==> config.mk <==
export PLATFORM = asap7
export DESIGN_NAME = div_sequencer_flat
export DESIGN_NICKNAME = d
export VERILOG_FILES = /design/src/rtl/cpu_pkg.sv /design/src/rtl/div_sequencer_if.sv /design/src/rtl/div_step.sv /design/src/rtl/div_sequencer.sv /design/src/flat_wrapper.sv
export SDC_FILE = /design/constraint.sdc
export NUM_CORES = 1
export LEC_CHECK = 0
export ABC_AREA = 1
export BUFFER_PORTS_ARGS = -buffer_cell BUFx2_ASAP7_75t_R
export CAP_MARGIN = 40
export CORE_ASPECT_RATIO = 0.9
export CORE_MARGIN = 2
export CORE_UTILIZATION = 45
export CORNER = BC
export CTS_CLUSTER_DIAMETER = 30
export DETAILED_ROUTE_END_ITERATION = 10
export PLACE_DENSITY = 0.66
export SLEW_MARGIN = 5
export SYNTH_ARGS = -nofsm -noshare
export SYNTH_HDL_FRONTEND = slang
export SYNTH_SLANG_ARGS = --single-unit
==> constraint.sdc <==
# times in ps, capacitances in fF
create_clock -name clk -period 370 [get_ports clk]
set_clock_uncertainty 20 [all_clocks]
set_input_delay 37 -clock clk [delete_from_list [all_inputs] [get_ports clk]]
set_output_delay 37 -clock clk [all_outputs]
set_load 1 [all_outputs]
==> src/rtl/cpu_pkg.sv <==
// Shared CPU definitions used by the divide sequencer.
// Contents:
//   XLEN_DEFAULT   default datapath width
//   div_state_t    divide sequencer states
//   F3_*           funct3 encodings of the RV32M divide group
//   f3_is_div()    true for any divide-group funct3
package cpu_pkg;

    localparam int XLEN_DEFAULT = 32;

    typedef enum logic [2:0] {
        IDLE = 3'd0,
        PREP = 3'd1,
        ITER = 3'd2,
        FIX  = 3'd3,
        DONE = 3'd4
    } div_state_t;

    localparam logic [2:0] F3_DIV  = 3'b100;
    localparam logic [2:0] F3_DIVU = 3'b101;
    localparam logic [2:0] F3_REM  = 3'b110;
    localparam logic [2:0] F3_REMU = 3'b111;

    // Every divide-group encoding has bit 2 set; the other four codes are ignored.
    function automatic logic f3_is_div(input logic [2:0] f3);
        return f3[2];
    endfunction

endpackage

==> src/rtl/div_sequencer_if.sv <==
// Bus between the EX-stage control and the divide sequencer.
// Handshake: start_i is held high by the pipeline for as long as stall_o is
// high; the operation completes when done_o pulses for one cycle, in which
// stall_o is low so the pipeline advances on that edge. flush_i aborts the
// in-flight instruction without a done_o.
// Signals:
//   start_i, funct3_i, a_i, b_i, flush_i   pipeline -> sequencer
//   stall_o, busy_o, done_o, result_o      sequencer -> pipeline
//   state_o                                FSM state (debug observation)
interface div_sequencer_if
    import cpu_pkg::*;
#(
    parameter int XLEN = XLEN_DEFAULT
);
    logic            start_i;
    logic [2:0]      funct3_i;
    logic [XLEN-1:0] a_i;
    logic [XLEN-1:0] b_i;
    logic            flush_i;
    logic            stall_o;
    logic            busy_o;
    logic            done_o;
    logic [XLEN-1:0] result_o;
    div_state_t      state_o;

    modport master (
        output start_i, funct3_i, a_i, b_i, flush_i,
        input  stall_o, busy_o, done_o, result_o, state_o
    );

    modport slave (
        input  start_i, funct3_i, a_i, b_i, flush_i,
        output stall_o, busy_o, done_o, result_o, state_o
    );
endinterface

==> src/rtl/div_step.sv <==
// One combinational radix-2 restoring division step.
// Ports:
//   rem_i, quo_i   partial remainder and dividend/quotient shift register
//   divisor_i      divisor magnitude
//   rem_o, quo_o   values after shifting {rem,quo} left one and trial-subtracting
module div_step #(
    parameter int XLEN = 32
) (
    input  logic [XLEN-1:0] rem_i,
    input  logic [XLEN-1:0] quo_i,
    input  logic [XLEN-1:0] divisor_i,
    output logic [XLEN-1:0] rem_o,
    output logic [XLEN-1:0] quo_o
);
    // The shifted remainder can reach 2*divisor-1, so both the shifted value
    // and the trial difference need XLEN+1 bits. Bit XLEN of the trial is
    // set exactly when the subtraction went negative.
    logic [XLEN:0] rem_sh;
    logic [XLEN:0] trial;

    assign rem_sh = {rem_i, quo_i[XLEN-1]};
    assign trial  = rem_sh - {1'b0, divisor_i};
    assign rem_o  = trial[XLEN] ? rem_sh[XLEN-1:0] : trial[XLEN-1:0];
    assign quo_o  = {quo_i[XLEN-2:0], ~trial[XLEN]};
endmodule

==> src/rtl/div_sequencer.sv <==
// Multi-cycle RV32M divide/remainder sequencer beside the EX-stage ALU.
// Stalls the pipeline while a DIV/DIVU/REM/REMU runs XLEN restoring steps,
// applies RISC-V sign and corner-case rules, then pulses done_o with the
// result. Divide-by-zero and signed overflow finish one cycle after accept.
// Ports:
//   clk   system clock
//   rst   synchronous active-high reset
//   bus   div_sequencer_if slave modport (start/funct3/operands/flush in,
//         stall/busy/done/result/state out)
module div_sequencer
    import cpu_pkg::*;
#(
    parameter int XLEN = XLEN_DEFAULT
) (
    input  logic        clk,
    input  logic        rst,
    div_sequencer_if.slave bus
);
    localparam int CNT_W = $clog2(XLEN);
    localparam logic [CNT_W-1:0] CNT_LAST = CNT_W'(XLEN - 1);
    localparam logic [XLEN-1:0]  SMIN     = {1'b1, {(XLEN-1){1'b0}}};
    localparam logic [XLEN-1:0]  ONES     = '1;

    div_state_t      state, state_n;
    logic [XLEN-1:0] a_q, b_q, rem_q, quo_q, div_q, result_q;
    logic            signed_q, rem_sel_q, q_neg_q, r_neg_q;
    logic [CNT_W-1:0] cnt_q;

    logic            accept, special, f3_signed, busy;
    logic [XLEN-1:0] special_res, a_mag, b_mag, fix_quo, fix_rem;
    logic [XLEN-1:0] step_rem, step_quo;

    div_step #(.XLEN(XLEN)) u_step (
        .rem_i     (rem_q),
        .quo_i     (quo_q),
        .divisor_i (div_q),
        .rem_o     (step_rem),
        .quo_o     (step_quo)
    );

    // A flush in IDLE suppresses acceptance of a simultaneous start.
    assign accept    = (state == IDLE) & bus.start_i & f3_is_div(bus.funct3_i) & ~bus.flush_i;
    assign f3_signed = ~bus.funct3_i[0];
    assign special   = (bus.b_i == '0) |
                       (f3_signed & (bus.a_i == SMIN) & (bus.b_i == ONES));

    // Divide-by-zero: q = all ones, r = dividend. Overflow: q = MIN, r = 0.
    always_comb begin
        special_res = '0;
        if (bus.b_i == '0) special_res = bus.funct3_i[1] ? bus.a_i : ONES;
        else               special_res = bus.funct3_i[1] ? '0      : SMIN;
    end

    // Negating MIN yields MIN, which read as unsigned is the correct magnitude.
    assign a_mag   = (signed_q & a_q[XLEN-1]) ? -a_q : a_q;
    assign b_mag   = (signed_q & b_q[XLEN-1]) ? -b_q : b_q;
    assign fix_quo = q_neg_q ? -quo_q : quo_q;
    assign fix_rem = r_neg_q ? -rem_q : rem_q;

    always_comb begin
        state_n = state;
        case (state)
            IDLE:    if (accept) state_n = special ? DONE : PREP;
            PREP:    state_n = ITER;
            ITER:    if (cnt_q == '0) state_n = FIX;
            FIX:     state_n = DONE;
            DONE:    state_n = IDLE;
            default: state_n = IDLE;
        endcase
        if (bus.flush_i && (state != IDLE)) state_n = IDLE;
    end

    always_ff @(posedge clk) begin
        if (rst) begin
            state     <= IDLE;
            a_q       <= '0;
            b_q       <= '0;
            rem_q     <= '0;
            quo_q     <= '0;
            div_q     <= '0;
            result_q  <= '0;
            signed_q  <= 1'b0;
            rem_sel_q <= 1'b0;
            q_neg_q   <= 1'b0;
            r_neg_q   <= 1'b0;
            cnt_q     <= '0;
        end else begin
            state <= state_n;
            case (state)
                IDLE: begin
                    if (accept) begin
                        a_q       <= bus.a_i;
                        b_q       <= bus.b_i;
                        signed_q  <= f3_signed;
                        rem_sel_q <= bus.funct3_i[1];
                        if (special) result_q <= special_res;
                    end
                end
                PREP: begin
                    quo_q   <= a_mag;
                    div_q   <= b_mag;
                    rem_q   <= '0;
                    cnt_q   <= CNT_LAST;
                    q_neg_q <= signed_q & (a_q[XLEN-1] ^ b_q[XLEN-1]);
                    r_neg_q <= signed_q & a_q[XLEN-1];
                end
                ITER: begin
                    rem_q <= step_rem;
                    quo_q <= step_quo;
                    cnt_q <= cnt_q - CNT_W'(1);
                end
                FIX: begin
                    // A flush here must leave the previous result visible.
                    if (!bus.flush_i) result_q <= rem_sel_q ? fix_rem : fix_quo;
                end
                default: ;
            endcase
        end
    end

    assign busy         = (state == PREP) | (state == ITER) | (state == FIX);
    assign bus.busy_o   = busy;
    assign bus.stall_o  = ~bus.flush_i & (accept | busy);
    assign bus.done_o   = (state == DONE) & ~bus.flush_i;
    assign bus.result_o = result_q;
    assign bus.state_o  = state;
endmodule
==> src/flat_wrapper.sv <==
// flat-port wrapper written by rule: the top's interface ports become plain ports
module div_sequencer_flat import cpu_pkg::*;
#(
    parameter int XLEN = XLEN_DEFAULT
)
  (clk, rst, bus_start_i, bus_funct3_i, bus_a_i, bus_b_i, bus_flush_i, bus_stall_o, bus_busy_o, bus_done_o, bus_result_o, bus_state_o);
  div_sequencer_if #(.XLEN(XLEN)) bus_i ();
  input  logic clk;
  input  logic rst;
  input wire logic [$bits(bus_i.start_i)-1:0] bus_start_i;
  input wire logic [$bits(bus_i.funct3_i)-1:0] bus_funct3_i;
  input wire logic [$bits(bus_i.a_i)-1:0] bus_a_i;
  input wire logic [$bits(bus_i.b_i)-1:0] bus_b_i;
  input wire logic [$bits(bus_i.flush_i)-1:0] bus_flush_i;
  output wire logic [$bits(bus_i.stall_o)-1:0] bus_stall_o;
  output wire logic [$bits(bus_i.busy_o)-1:0] bus_busy_o;
  output wire logic [$bits(bus_i.done_o)-1:0] bus_done_o;
  output wire logic [$bits(bus_i.result_o)-1:0] bus_result_o;
  output wire logic [$bits(bus_i.state_o)-1:0] bus_state_o;
  assign bus_i.start_i = bus_start_i;
  assign bus_i.funct3_i = bus_funct3_i;
  assign bus_i.a_i = bus_a_i;
  assign bus_i.b_i = bus_b_i;
  assign bus_i.flush_i = bus_flush_i;
  assign bus_stall_o = bus_i.stall_o;
  assign bus_busy_o = bus_i.busy_o;
  assign bus_done_o = bus_i.done_o;
  assign bus_result_o = bus_i.result_o;
  assign bus_state_o = bus_i.state_o;
  div_sequencer #(.XLEN(XLEN)) u_core (.clk(clk), .rst(rst), .bus(bus_i));
endmodule
; ---- Word-level counts from Yosys, hierarchy flattened
; Cells that the tools add are included.
[totals]
register_bits = 204
input_bits = 71
out_inout_bits = 38
word_cells = 77
[classes]
add_sub_neg = 6
n_eq_ne = 10
muxes = 20
bitwise = 18
reduce_logical = 11
[op_table]
columns = op, n
row1 = 32-bit 2-to-1 mux, 12
row2 = 32-bit case mux with 2 select lines, 3
row3 = 32-bit negator, 4
row4 = 32-bit equality test (second input constant), 2
row5 = 33-bit by 32-bit subtractor with 33-bit output, 1
row6 = 32-bit zero test, 1
row7 = 3-bit case mux with 4 select lines, 1
row8 = 1-bit AND, 10
row9 = 5-bit case mux with 2 select lines, 1
row10 = 3-bit 2-to-1 mux, 3
row11 = 3-bit by 2-bit equality test with 1-bit output (second input constant), 2
row12 = 2-bit by 1-bit inequality test with 1-bit output (second input constant), 3
row13 = 5-bit zero test, 1
row14 = 5-bit by 1-bit subtractor with 5-bit output (second input constant), 1
row15 = 1-bit OR, 4
row16 = 2-bit AND reduction, 2
row17 = 4-bit AND reduction, 1
row18 = 2-bit nonzero test, 2
row19 = 3-bit by 1-bit equality test with 1-bit output (second input constant), 1
row20 = 3-bit equality test (second input constant), 1
row21 = 3-bit zero test, 1
row22 = 1-bit NOT, 3
row23 = 3-bit nonzero test, 1
row24 = 2-bit inequality test (second input constant), 1
row25 = 3 further kinds, 3

; ---- Depth between registers and ports, before layout
; Gate-level depths: netlist (run 1).
[logic_depth]
word_depth = 7
ltp_mapped = 16
depth_no_buf = 14

; ---- Modules after synthesis
; A second synthesis (run 1) with hierarchy kept.
[hier_totals]
hier_cells = 2418
hier_area_um2 = 273.142
[by_module_without_submodules]
columns = mod, instances, cells_per_inst, area_each_um2, seq_area_each_um2
row1 = div_sequencer, 1, 1763, 207.167, 59.486
row2 = div_step, 1, 655, 65.974, 0.000

; ---- Worst setup path before layout (run 1)
; No wires, ideal clock.
[synth_path]
path_kind = flip-flop to flip-flop
from = reg u_core.rem_q[0]
to = reg u_core.rem_q[17]
setup_time_ps = 13.9
arrival_time_ps = 280.0
required_ps = 336.1
setup_slack_ps = 56.1
stages_incl_launch_ff = 16
n_path_buf = 2
period_less_slack_ps = 313.9
path_cell_list = DFFHQNx1 > BUFx2 > INVx1 > FAx1 > INVx1 > OAI21x1 > AOI21x1 > NAND2x1 > AOI21x1 > OAI21x1 > NAND3x2 > NAND2x2 > BUFx6f > AOI21x1 > NAND2x1 > AOI21x1
[synth_via]
elab_chain_cells = 3
[synth_rtl]
columns = item, line_no
row1 = "start, declared", div_sequencer.sv:25  ; logic [XLEN-1:0] a_q, b_q, rem_q, quo_q, div_q, result_q;
row2 = "start signal, assigned", div_sequencer.sv:108  ; rem_q <= step_rem;
row3 = 33-bit by 32-bit subtractor with 33-bit output, div_step.sv:22  ; assign trial = rem_sh - {1'b0, divisor_i};
row4 = 32-bit 2-to-1 mux, div_step.sv:23  ; assign rem_o = trial[XLEN] ? rem_sh[XLEN-1:0] : trial[XLEN-1:0];
row5 = 32-bit case mux with 2 select lines, div_sequencer.sv:89  ; case (state)
; No other way between the ends.
; A chain may end at the register's enable or synchronous reset.

; ---- Final worst setup path (run 1)
[layout_path]
from = reg u_core.quo_q[31]
to = reg u_core.rem_q[2]
[layout_via]
elab_chain_cells = 3
[layout_rtl]
columns = item, line_no
row1 = "start, declared", div_sequencer.sv:25
row2 = "start signal, assigned", div_sequencer.sv:100  ; quo_q <= a_mag;
row3 = "start signal, assigned", div_sequencer.sv:109  ; quo_q <= step_quo;
row4 = 33-bit by 32-bit subtractor with 33-bit output, div_step.sv:22
row5 = 32-bit 2-to-1 mux, div_step.sv:23
row6 = 32-bit case mux with 2 select lines, div_sequencer.sv:89
; No other way between the ends.

==> results of run 1 <==
## what timing repair did
item / in CTS / in global routing
endpoints found under the setup margin: 0 / 0
endpoints found under the hold margin: 114 / 0
hold buffers: 213 / 0
## state kept, by name, summed over array words and instances, names as in the netlist
| signal | count |
|---|---|
| u_core.div_q | 32 |
| u_core.quo_q | 32 |
| u_core.signed_q | 1 |
| u_core.bus.result_o | 32 |
| u_core.bus.state_o | 3 |
| u_core.a_q | 32 |
| u_core.r_neg_q | 1 |
| u_core.cnt_q | 5 |
| u_core.b_q | 32 |
| u_core.rem_sel_q | 1 |
| u_core.rem_q | 32 |
| u_core.q_neg_q | 1 |
## synthesized netlist by cell type (all sizes together) (18+ instances only)
master / number
OA21: 180
BUF: 131
NAND3: 28
AND2: 73
AND3: 70
XNOR2: 25
INV: 288
DFFHQN: 204
AND4: 29
OAI21: 204
AOI21: 301
NOR2: 194
OR4: 18
NAND2: 271
XOR2: 74
AO21: 120
## layer usage
layer  vias up  global-route usage [%]  part of all wire (%)
M7           -                       0                     0
M6           0                       0                     0
M5           0                    1.25                   1.8
M4         103                    2.57                    11
M3        1324                    20.2                    46
M2       11700                    26.6                    40
M1        8115                       -                     -
## stage by stage
stage	cells	hold slack, ps	area, um^2	util (%)	setup WS, ps
finish	2774	3.24	292	50.8	27.6
global placement	2539	22.9	271	47.1	42.0
floorplan	2299	19.7	262	-	56.1
CTS	2774	0.0457	292	50.8	31.9
detailed placement	2539	23.6	271	47.1	36.7
global route	2774	1.34	292	50.8	17.7
## cell usage in the layout (no fill, tap or decap), types with 8 or more instances in the layout
cell / n
INVx2: 8
NOR2x1: 185
BUFx2: 320
BUFx6f: 9
OA21x2: 180
OAI21x1: 204
AND4x1: 29
OR4x1: 18
BUFx16f: 10
INVx1: 278
NAND2x1: 260
AO22x1: 15
XNOR2x2: 20
AO21x1: 120
BUFx3: 44
AND3x1: 70
DFFHQNx1: 204
XOR2x2: 74
NOR3x1: 16
AOI21x1: 301
OR2x2: 17
NAND2x2: 11
AOI22x1: 12
NAND3x1: 27
NOR2x2: 9
AND2x2: 73
## critical path, stage by stage, from the launching register on
cell and delay [ps]:
DFFHQNx1 50, NAND2x1 24, FAx1 23, INVx1 23
OAI21x1 13, AOI21x1 15, NAND2x1 10, AOI21x1 17
OAI21x1 18, NAND3x2 31, NAND2x2 41, NAND2x1 19
NAND2x1 9, AOI21x1 10
## cell families after synthesis
| kind of cell | count (synthesis) |
|---|---|
| AOI/OAI and AO/OA | 850 |
| and+or+nand+nor | 726 |
| buffers and inverters | 419 |
| DFF | 204 |
| xor gates and xnor gates | 99 |
| adders and majority gates | 1 |
## power by group
group | leakage, nW | internal, mW | switching [mW] | total [mW]
sequential | 33.5 | 1.08 | 0.203 | 1.28
combinational | 162 | 2.22 | 3.97 | 6.19
clock | 5.40 | 0.400 | 0.330 | 0.730
## how the worst max path moves through the flow
stage,startpoint,end
after floorplan,u_core.rem_q[0],u_core.rem_q[17]
after global placement,u_core.quo_q[31],u_core.rem_q[7]
after detailed placement,u_core.rem_q[29],u_core.quo_q[0]
after CTS,u_core.quo_q[31],u_core.rem_q[2]
after global routing,u_core.quo_q[31],u_core.rem_q[5]
final,u_core.quo_q[31],u_core.rem_q[2]
## area by class of cell
| class | count | area, um^2 | area share [%] |
|---|---|---|---|
| sequential | 204 | 59.5 | 20.4 |
| clock inverter | 3 | 0.335 | 0.115 |
| tap | 211 | 6.15 | 2.11 |
| multi-input combinational | 1676 | 179 | 61.4 |
| clock buffer | 19 | 5.19 | 1.78 |
| inverter | 288 | 12.8 | 4.38 |
| timing repair buffer | 373 | 28.5 | 9.77 |
==> impl_results.md, run 1 <==
* CTS tree: built
* Sink Count at 204
* Vias per cell at 7.65
* HP Start: bus_b_i[1]
* CP Launch Type: flop
* Power after layout at 8.20 mW
* Compound-Gate Fraction of Synth Area at 35.9%
* Mapped Cells at 2299
* Dominant cell type by area after synthesis: DFFHQNx1
* GRT Total Usage at 10.5%
* Avg Inst Size Synth at 0.114 um^2
* Crit-path max FO at 15
* Power Dens Cells at 28100 mW/mm^2
* Core area at 574 um^2
* Critical Path AT at 372 ps
* M3 WL at 3.28 mm
* Clock latency on the worst-skew pair at 67 ps
* Register area share after synthesis at 22.7%
* # setup viols final at 0
* M4 wire length at 800 um
* Die span in y at 26.9 um
* Max Cap Viol at 0
* CP Capture Type: flop
* Core Rows at 84
* Clk buf depth at 3
* Die X at 29.4 um
* Avg WL per Cell at 2.54 um
* R2R depth at 13
* Fin crit period at 342 ps
* Hold Vio Cnt, Final at 0
* Largest family of logic cells by synthesized area: compound AO/OA/AOI/OAI gates
* RSZ-0062 raised after global routing: false
* IO Port Bufs at 108
* Post-CTS Resized at 0
* Adder-Cell Fraction of Synth Area at 0.0779%
* Status: finished, final reports clean
* FF+latch count, synth at 204
* Reg-to-Reg End: u_core.rem_q[2]
* Clock slew at reported path FFs at 15 ps
* WL final at 7.05 mm
* Slew @ Worst Pin at 171 ps
* Wl on M2 at 2.85 mm
* Total grt overflow at 0
* Synth Net Count at 2371
* Pleak at 201 nW
* Detail Route Antenna Nets at 0
* Largest cells by area after synthesis: DFFHQNx1, AOI21x1, OAI21x1
* Initial drt markers at 372
* Top cell type's share of synthesized area at 22.7%
* Period utilisation layout at 92.5%
* Gpl congestion at 0.622
* Required @ worst endpoint at 399 ps
* DR vias at 21200
* Top-Level Pins at 109
* # Post-CTS Setup Buffers at 0
* FMAX at 2.92 GHz
* Hold Path Stages at 5
* Mapped Area at 262 um^2
* Largest net degree at the start of global routing at 55
* Peak VDD IR at 0.0183 V
* Worst slew margin at 46.5%
* Syn-to-layout area delta at 11.3%
* Max-slew violation count at 0
* CTS buffer count at 13
* ANT cells at 0
* H-tree depth at 1
* Share of layout cells above drive strength 1 at 31.3%
* First-pass GRT wire length at 10.6 mm
* Synth warn at 1
* Async set-reset flop share out of synthesis at 0%
* Min-Delay Path Class: in -> reg
* R2R setup slack at 28 ps
* Fillers at 3046
* Post-synthesis simple-gate area fraction at 26.3%
* Nets at 2628
* RR Startpoint: u_core.quo_q[31]
* Drt pass-1 iters at 4
* Post-synthesis xor/xnor area fraction at 6.09%
* Remaining DRCs at 0
* Hold Path Sink: u_core.b_q[1]
* Netlist cell types at 39
* Synth Flop Type: DFFHQNx1
* Worst setup path class: reg -> reg
* Vias in the first global route at 18800
* Die ar. at 791 um^2
* Initial Util at 45.6%
* Root buf cell: BUFx8
* Setup TNS at 0 ps
* Post-DP HPWL at 5.56 mm
Power figures use the tool's default switching activity.
==> inputs of run 2 (changes only) <==
==> constraint.sdc (replaced) <==
# times in ps, capacitances in fF
create_clock -name clk -period 370 [get_ports clk]
set_clock_uncertainty 20 [all_clocks]
set_input_delay 74 -clock clk [delete_from_list [all_inputs] [get_ports clk]]
set_output_delay 74 -clock clk [all_outputs]
set_load 1 [all_outputs]
==> run 2 against run 1 <==
Sequential share of layout area increased by 1.1 points. Worst hold slack improved by 1.6 ps. Worst setup slack improved by 1.1 ps. Global-route usage decreased by 0.35 points. Via count decreased by 4.9%. Critical path type unchanged.
==> impl_results.md, run 2 (synthesis gave the netlist of run 1 again) <==
* Hold Path Stages at 2 (-3)
* Hold Vio Cnt, Final at 0 (unchanged)
* CTS tree: built
* Critical Path AT at 369 ps (-3 ps)
* Max Cap Viol at 0 (unchanged)
* Required @ worst endpoint at 398 ps (-2 ps)
* Setup TNS at 0 ps (unchanged)
* Die span in y at 26.9 um (unchanged)
* Max-slew violation count at 0 (unchanged)
* First-pass GRT wire length at 10.3 mm (-3.5%)
* CP Cell Sequence: NAND2x1 -> FAx1 -> INVx1 -> OAI21x1 -> AOI21x1 -> NAND2x1 -> AOI21x1 -> OAI21x1 -> NAND3x2 -> NAND2x2 -> NAND2x1 -> NAND2x1 -> AOI21x1
* Avg WL per Cell at 2.65 um (+4.2%)
* Remaining DRCs at 0 (unchanged)
* Initial Util at 45.6% (unchanged)
* Die ar. at 791 um^2 (unchanged)
* Drt pass-1 iters at 4 (unchanged)
* Clock slew at reported path FFs at 15 ps (about the same)
* ANT cells at 0 (unchanged)
* GRT Total Usage at 10.1% (-0.35 points)
* Power Dens Cells at 29600 mW/mm^2 (+5.2%)
* Post-CTS Resized at 0 (unchanged)
* Root buf cell: BUFx8
* CP Launch Type: flop
* Total grt overflow at 0 (unchanged)
* FF+latch area at 59.5 um^2 (unchanged)
* Crit-path max FO at 15 (unchanged)
* Post-Layout Inst Area at 276 um^2 (-5.2%)
* DP Area at 270 um^2 (about the same)
* WL final at 6.79 mm (-3.7%)
* Place WS at 35.4 ps (-1.36 ps)
* Peak VDD IR at 0.0199 V (+8.5%)
* RR Startpoint: u_core.quo_q[31]
* Nets at 2417 (-8.0%)
* IO Port Bufs at 108 (unchanged)
* Fin cells at 2564 (-7.6%)
* # setup viols final at 0 (unchanged)
* Detail Route Antenna Nets at 0 (unchanged)
* H-tree depth at 1 (unchanged)
* Worst setup path class: reg -> reg
* Fin crit period at 341 ps (-1.11 ps)
* FMAX at 2.93 GHz (+0.32%)
* Reg-to-Reg End: u_core.rem_q[9]
* Largest net degree at the start of global routing at 75 (+36%)
* Core Rows at 84 (unchanged)
* Die X at 29.4 um (unchanged)
* HP Start: bus_a_i[25]
* Pleak at 191 nW (-5.0%)
* Status: finished, final reports clean
* Fillers at 3087 (+1.3%)
* Hold Path Sink: u_core.a_q[25]
* DR vias at 20200 (-4.9%)
* Cell mode on critical path: NAND2x1
* Top-Level Pins at 109 (unchanged)
* CTS buffer count at 14 (+1)
* Commonest non-fill, non-tap cell in the layout: AOI21x1
* Clk buf depth at 3 (unchanged)
* Worst slew margin at 54.7% (+8.2 points)
* Share of layout cells above drive strength 1 at 25.1% (-6.1 points)
* Slew @ Worst Pin at 145 ps (-26.2 ps)
* Period utilisation layout at 92.2% (-0.30 points)
* # Post-CTS Setup Buffers at 0 (unchanged)
* Commonest non-fill, non-tap cells in the layout: AOI21x1, INVx1, NAND2x1
* Hold_buf cts at 0 (-100%)
* Slowest stage cell, crit path: DFFHQNx1
* Min-Delay Path Class: in -> reg
* Post-DP HPWL at 5.55 mm (-0.15%)
* Initial drt markers at 355 (-4.6%)
* Clock latency on the worst-skew pair at 65 ps (-2 ps)
* CP peak stage delay at 50 ps (about the same)
* Vias per cell at 7.87 (+2.8%)
* Gpl congestion at 0.606 (-2.6%)
* Core area at 574 um^2 (unchanged)
* Sink Count at 204 (unchanged)
* Area of the multi-input gates at 179 um^2 (unchanged)
* Vias in the first global route at 17900 (-4.7%)
* RSZ-0062 raised after global routing: false
* Dpl cells at 2540 (+0.039%)
* CP Capture Type: flop
* WHS at 4.84 ps (+1.60 ps)
* Syn-to-layout area delta at 5.51%
* R2R setup slack at 29 ps (about the same)
* R2R depth at 13 (unchanged)
* Fin worst setup slack at 28.7 ps (+1.11 ps)
## run 2: changes by cell type in the layout (fill, tap and decap cells not counted)
cell / delta
BUFx12: +2
BUFx3: +4
BUFx6f: -3
BUFx24: -2
BUFx4f: -1
BUFx16f: +2
CKINVDCx11: +1
INVx6: -1
INVx8: -1
BUFx2: -211
## run 2: cell type report
type                       instances  share of cell area [%]
timing repair buffer             161                    4.66
inverter                         288                    4.62
sequential                       204                    21.5
clock buffer                      22                    1.97
multi-input combinational       1676                    64.8
clock inverter                     2                   0.164
tap                              211                    2.23
## run 2: routing by layer
metal  vias to the layer above  GRT usage [%]  wire [um]
M1                        7694              -          -
M2                       11200           25.9       2800
M5                           0           1.12         97
M7                           -              0          0
M4                          86           2.47        753
M6                           0              0          0
M3                        1192           19.4       3140
## run 2: how the worst max path moves through the flow
stage / startpoint / to / cells after the start
2_1_floorplan: u_core.rem_q[0] / u_core.rem_q[17] / 15
3_3_place_gp: u_core.quo_q[31] / u_core.rem_q[9] / 13
3_5_place_dp: u_core.rem_q[29] / u_core.quo_q[0] / 13
4_1_cts: u_core.quo_q[31] / u_core.rem_q[7] / 13
5_1_grt: u_core.quo_q[31] / u_core.rem_q[5] / 13
6_report: u_core.quo_q[31] / u_core.rem_q[9] / 13
## run 2: per-stage QoR
stage          util (%)  total power, mW
2_1_floorplan         -             7.44
3_3_place_gp       47.1             7.58
3_5_place_dp       47.1             7.58
4_1_cts            48.1             8.30
5_1_grt            48.1             8.41
6_report           48.1             8.17
## run 2: report_power, final
| group | internal [mW] | switching [mW] | total, mW | leakage (nW) |
|---|---|---|---|---|
| Sequential | 1.08 | 0.214 | 1.29 | 33.5 |
| Combinational | 2.17 | 3.96 | 6.13 | 152 |
| Clock | 0.412 | 0.333 | 0.745 | 5.55 |
| Total | 3.66 | 4.51 | 8.17 | 191 |
## run 2: worst max-delay path: cells and delay by family, from the launching register on
family / cells / cell delay (ps)
DFF: 1 / 50
buffers and inverters: 1 / 22
adders and majority gates: 1 / 23
and+or+nand+nor: 6 / 131
AOI/OAI and AO/OA: 5 / 71
==> inputs of run 3 (changes only) <==
--- a/config.mk
+++ b/config.mk
@@ -14,7 +14,6 @@
 export CORNER = BC
 export CTS_CLUSTER_DIAMETER = 30
 export DETAILED_ROUTE_END_ITERATION = 10
-export PLACE_DENSITY = 0.66
 export SLEW_MARGIN = 5
 export SYNTH_ARGS = -nofsm -noshare
 export SYNTH_HDL_FRONTEND = slang
==> run 3 against run 2 <==
Worst setup slack better by 2.1 ps. Clock power grew 10%. Sequential power is essentially flat. Sequential share of layout area decreased by 0.21 points. Critical path type is now reg -> out.
==> impl_results.md, run 3 (synthesis gave the netlist of run 1 again) <==
* First-pass GRT wire length at 10.5 mm (+2.0%)
* Clock latency on the worst-skew pair at 69 ps (+4 ps)
* Power after layout at 8.50 mW (+4.0%)
* IO Port Bufs at 108 (unchanged)
* CTS buffer count at 14 (unchanged)
* CP Capture Type: output pin
* # setup viols final at 0 (unchanged)
* Fin crit period at 339 ps (-2.10 ps)
* Setup TNS at 0 ps (unchanged)
* Period utilisation layout at 91.7% (-0.57 points)
* Vias in the first global route at 17700 (-0.91%)
* Max Cap Viol at 0 (unchanged)
* ANT cells at 0 (unchanged)
* Critical Path AT at 245 ps (-124 ps)
* Clk network pwr share at 9.6% (+0.5 points)
* # Post-CTS Setup Buffers at 0 (unchanged)
* Die X at 29.4 um (unchanged)
* Max-slew violation count at 0 (unchanged)
* Crit-path max FO at 26 (+11)
* Post-CTS Resized at 0 (unchanged)
* Sequential power share at 15.2% (-0.6 points)
* WL final at 7.02 mm (+3.3%)
* Detail Route Antenna Nets at 0 (unchanged)
* Fin worst setup slack at 30.8 ps (+2.10 ps)
* GRT Total Usage at 10.4% (+0.29 points)
* Sink Count at 204 (unchanged)
* FMAX at 2.95 GHz (+0.62%)
* Switching fraction of total power at 55.0% (-0.15 points)
* Slew @ Worst Pin at 285 ps (+140 ps)
* Core Rows at 84 (unchanged)
* Peak VDD IR at 0.0146 V (-27%)
* Top-Level Pins at 109 (unchanged)
* Commonest non-fill, non-tap cell in the layout: AOI21x1
* Largest net degree at the start of global routing at 100 (+33%)
* Psw at 4.68 mW (+3.7%)
* Clk buf depth at 3 (unchanged)
* Int Pwr at 3.82 mW (+4.3%)
* Post-DP HPWL at 5.75 mm (+3.7%)
* Root buf cell: BUFx8
* Gate power share at 75.2% (+0.2 points)
* Nets at 2432 (+0.62%)
* CP Launch Type: flop
* CTS tree: built
* Status: finished, final reports clean
* H-tree depth at 1 (unchanged)
* R2R setup slack at 36 ps (+7 ps)
* Total grt overflow at 0 (unchanged)
* Final core occ at 48.6% (+0.48 points)
* Hold_buf cts at 1 (+1)
* Gpl congestion at 0.635 (+4.8%)
* Core area at 574 um^2 (unchanged)
* Avg WL per Cell at 2.72 um (+2.7%)
* Worst slew margin at 11.0% (-44 points)
* Required @ worst endpoint at 276 ps (-122 ps)
* Remaining DRCs at 0 (unchanged)
* Initial drt markers at 348 (-2.0%)
* Die span in y at 26.9 um (unchanged)
* Power Dens Cells at 30400 mW/mm^2 (+2.9%)
* Vias per cell at 7.85 (-0.22%)
* Share of layout cells above drive strength 1 at 25.6% (+0.47 points)
* RSZ-0062 raised after global routing: false
* Syn-to-layout area delta at 6.56%
* Min-Delay Path Class: in -> reg
* Pleak at 195 nW (+1.9%)
* WHS at 2.91 ps (-1.93 ps)
* Initial Util at 45.6% (unchanged)
* Die ar. at 791 um^2 (unchanged)
* Drt pass-1 iters at 4 (unchanged)
* Clock slew at reported path FFs at 16 ps (about the same)
* Commonest non-fill, non-tap cells in the layout: AOI21x1, INVx1, NAND2x1
* DR vias at 20200 (+0.36%)
* Worst setup path class: reg -> out
* Place WS at 32.7 ps (-2.63 ps)
* Hold Vio Cnt, Final at 0 (unchanged)
[run 3: path summary, 6_finish.rpt]
| kind | start | to | cells after the start |
|---|---|---|---|
| setup / recovery | u_core.bus.state_o[0] | bus_stall_o | 6 |
| hold reg to reg | u_core.a_q[3] | u_core.a_q[3] | 1 |
| hold / removal | bus_a_i[28] | u_core.a_q[28] | 2 |
| setup reg to reg | u_core.div_q[0] | u_core.rem_q[26] | 15 |
[run 3: power by group through the flow]
stage / clock [mW] / combinational (mW) / sequential [mW]
after floorplan: 0 / 6.19 / 1.25
after global placement: 0 / 6.57 / 1.32
after detailed placement: 0 / 6.60 / 1.32
after CTS: 0.824 / 6.61 / 1.30
after global routing: 0.846 / 6.59 / 1.30
final: 0.820 / 6.39 / 1.29
[run 3: through the flow]
step           instances  cell area, um^2
6_report            2579              279
5_1_grt             2579              279
2_1_floorplan       2299              262
3_5_place_dp        2547              272
3_3_place_gp        2546              271
4_1_cts             2572              279
[run 3: metal layers]
| layer | global-route usage (%) | vias to the layer above | routed length (um) |
|---|---|---|---|
| M1 | - | 7723 | - |
| M4 | 3.09 | 98 | 782 |
| M3 | 19.3 | 1148 | 3160 |
| M6 | 0 | 0 | 1 |
| M2 | 26.7 | 11300 | 2930 |
| M7 | 0 | - | 0 |
| M5 | 1.41 | 2 | 141 |
[run 3: worst max-delay path: stages (launching register included)]
cell	delay, ps
DFFHQNx1	50
INVx1	22
NOR2x1	18
AND2x2	24
BUFx3	24
AO21x1	22
BUFx2	14
[run 3: layout make-up]
cell class,count,area [um^2]
fill,3127,295
multi-input combinational,1676,179
sequential,204,59.5
timing repair buffer,176,14.7
inverter,288,12.8
tap,211,6.15
clock buffer,20,5.95
clock inverter,4,0.875
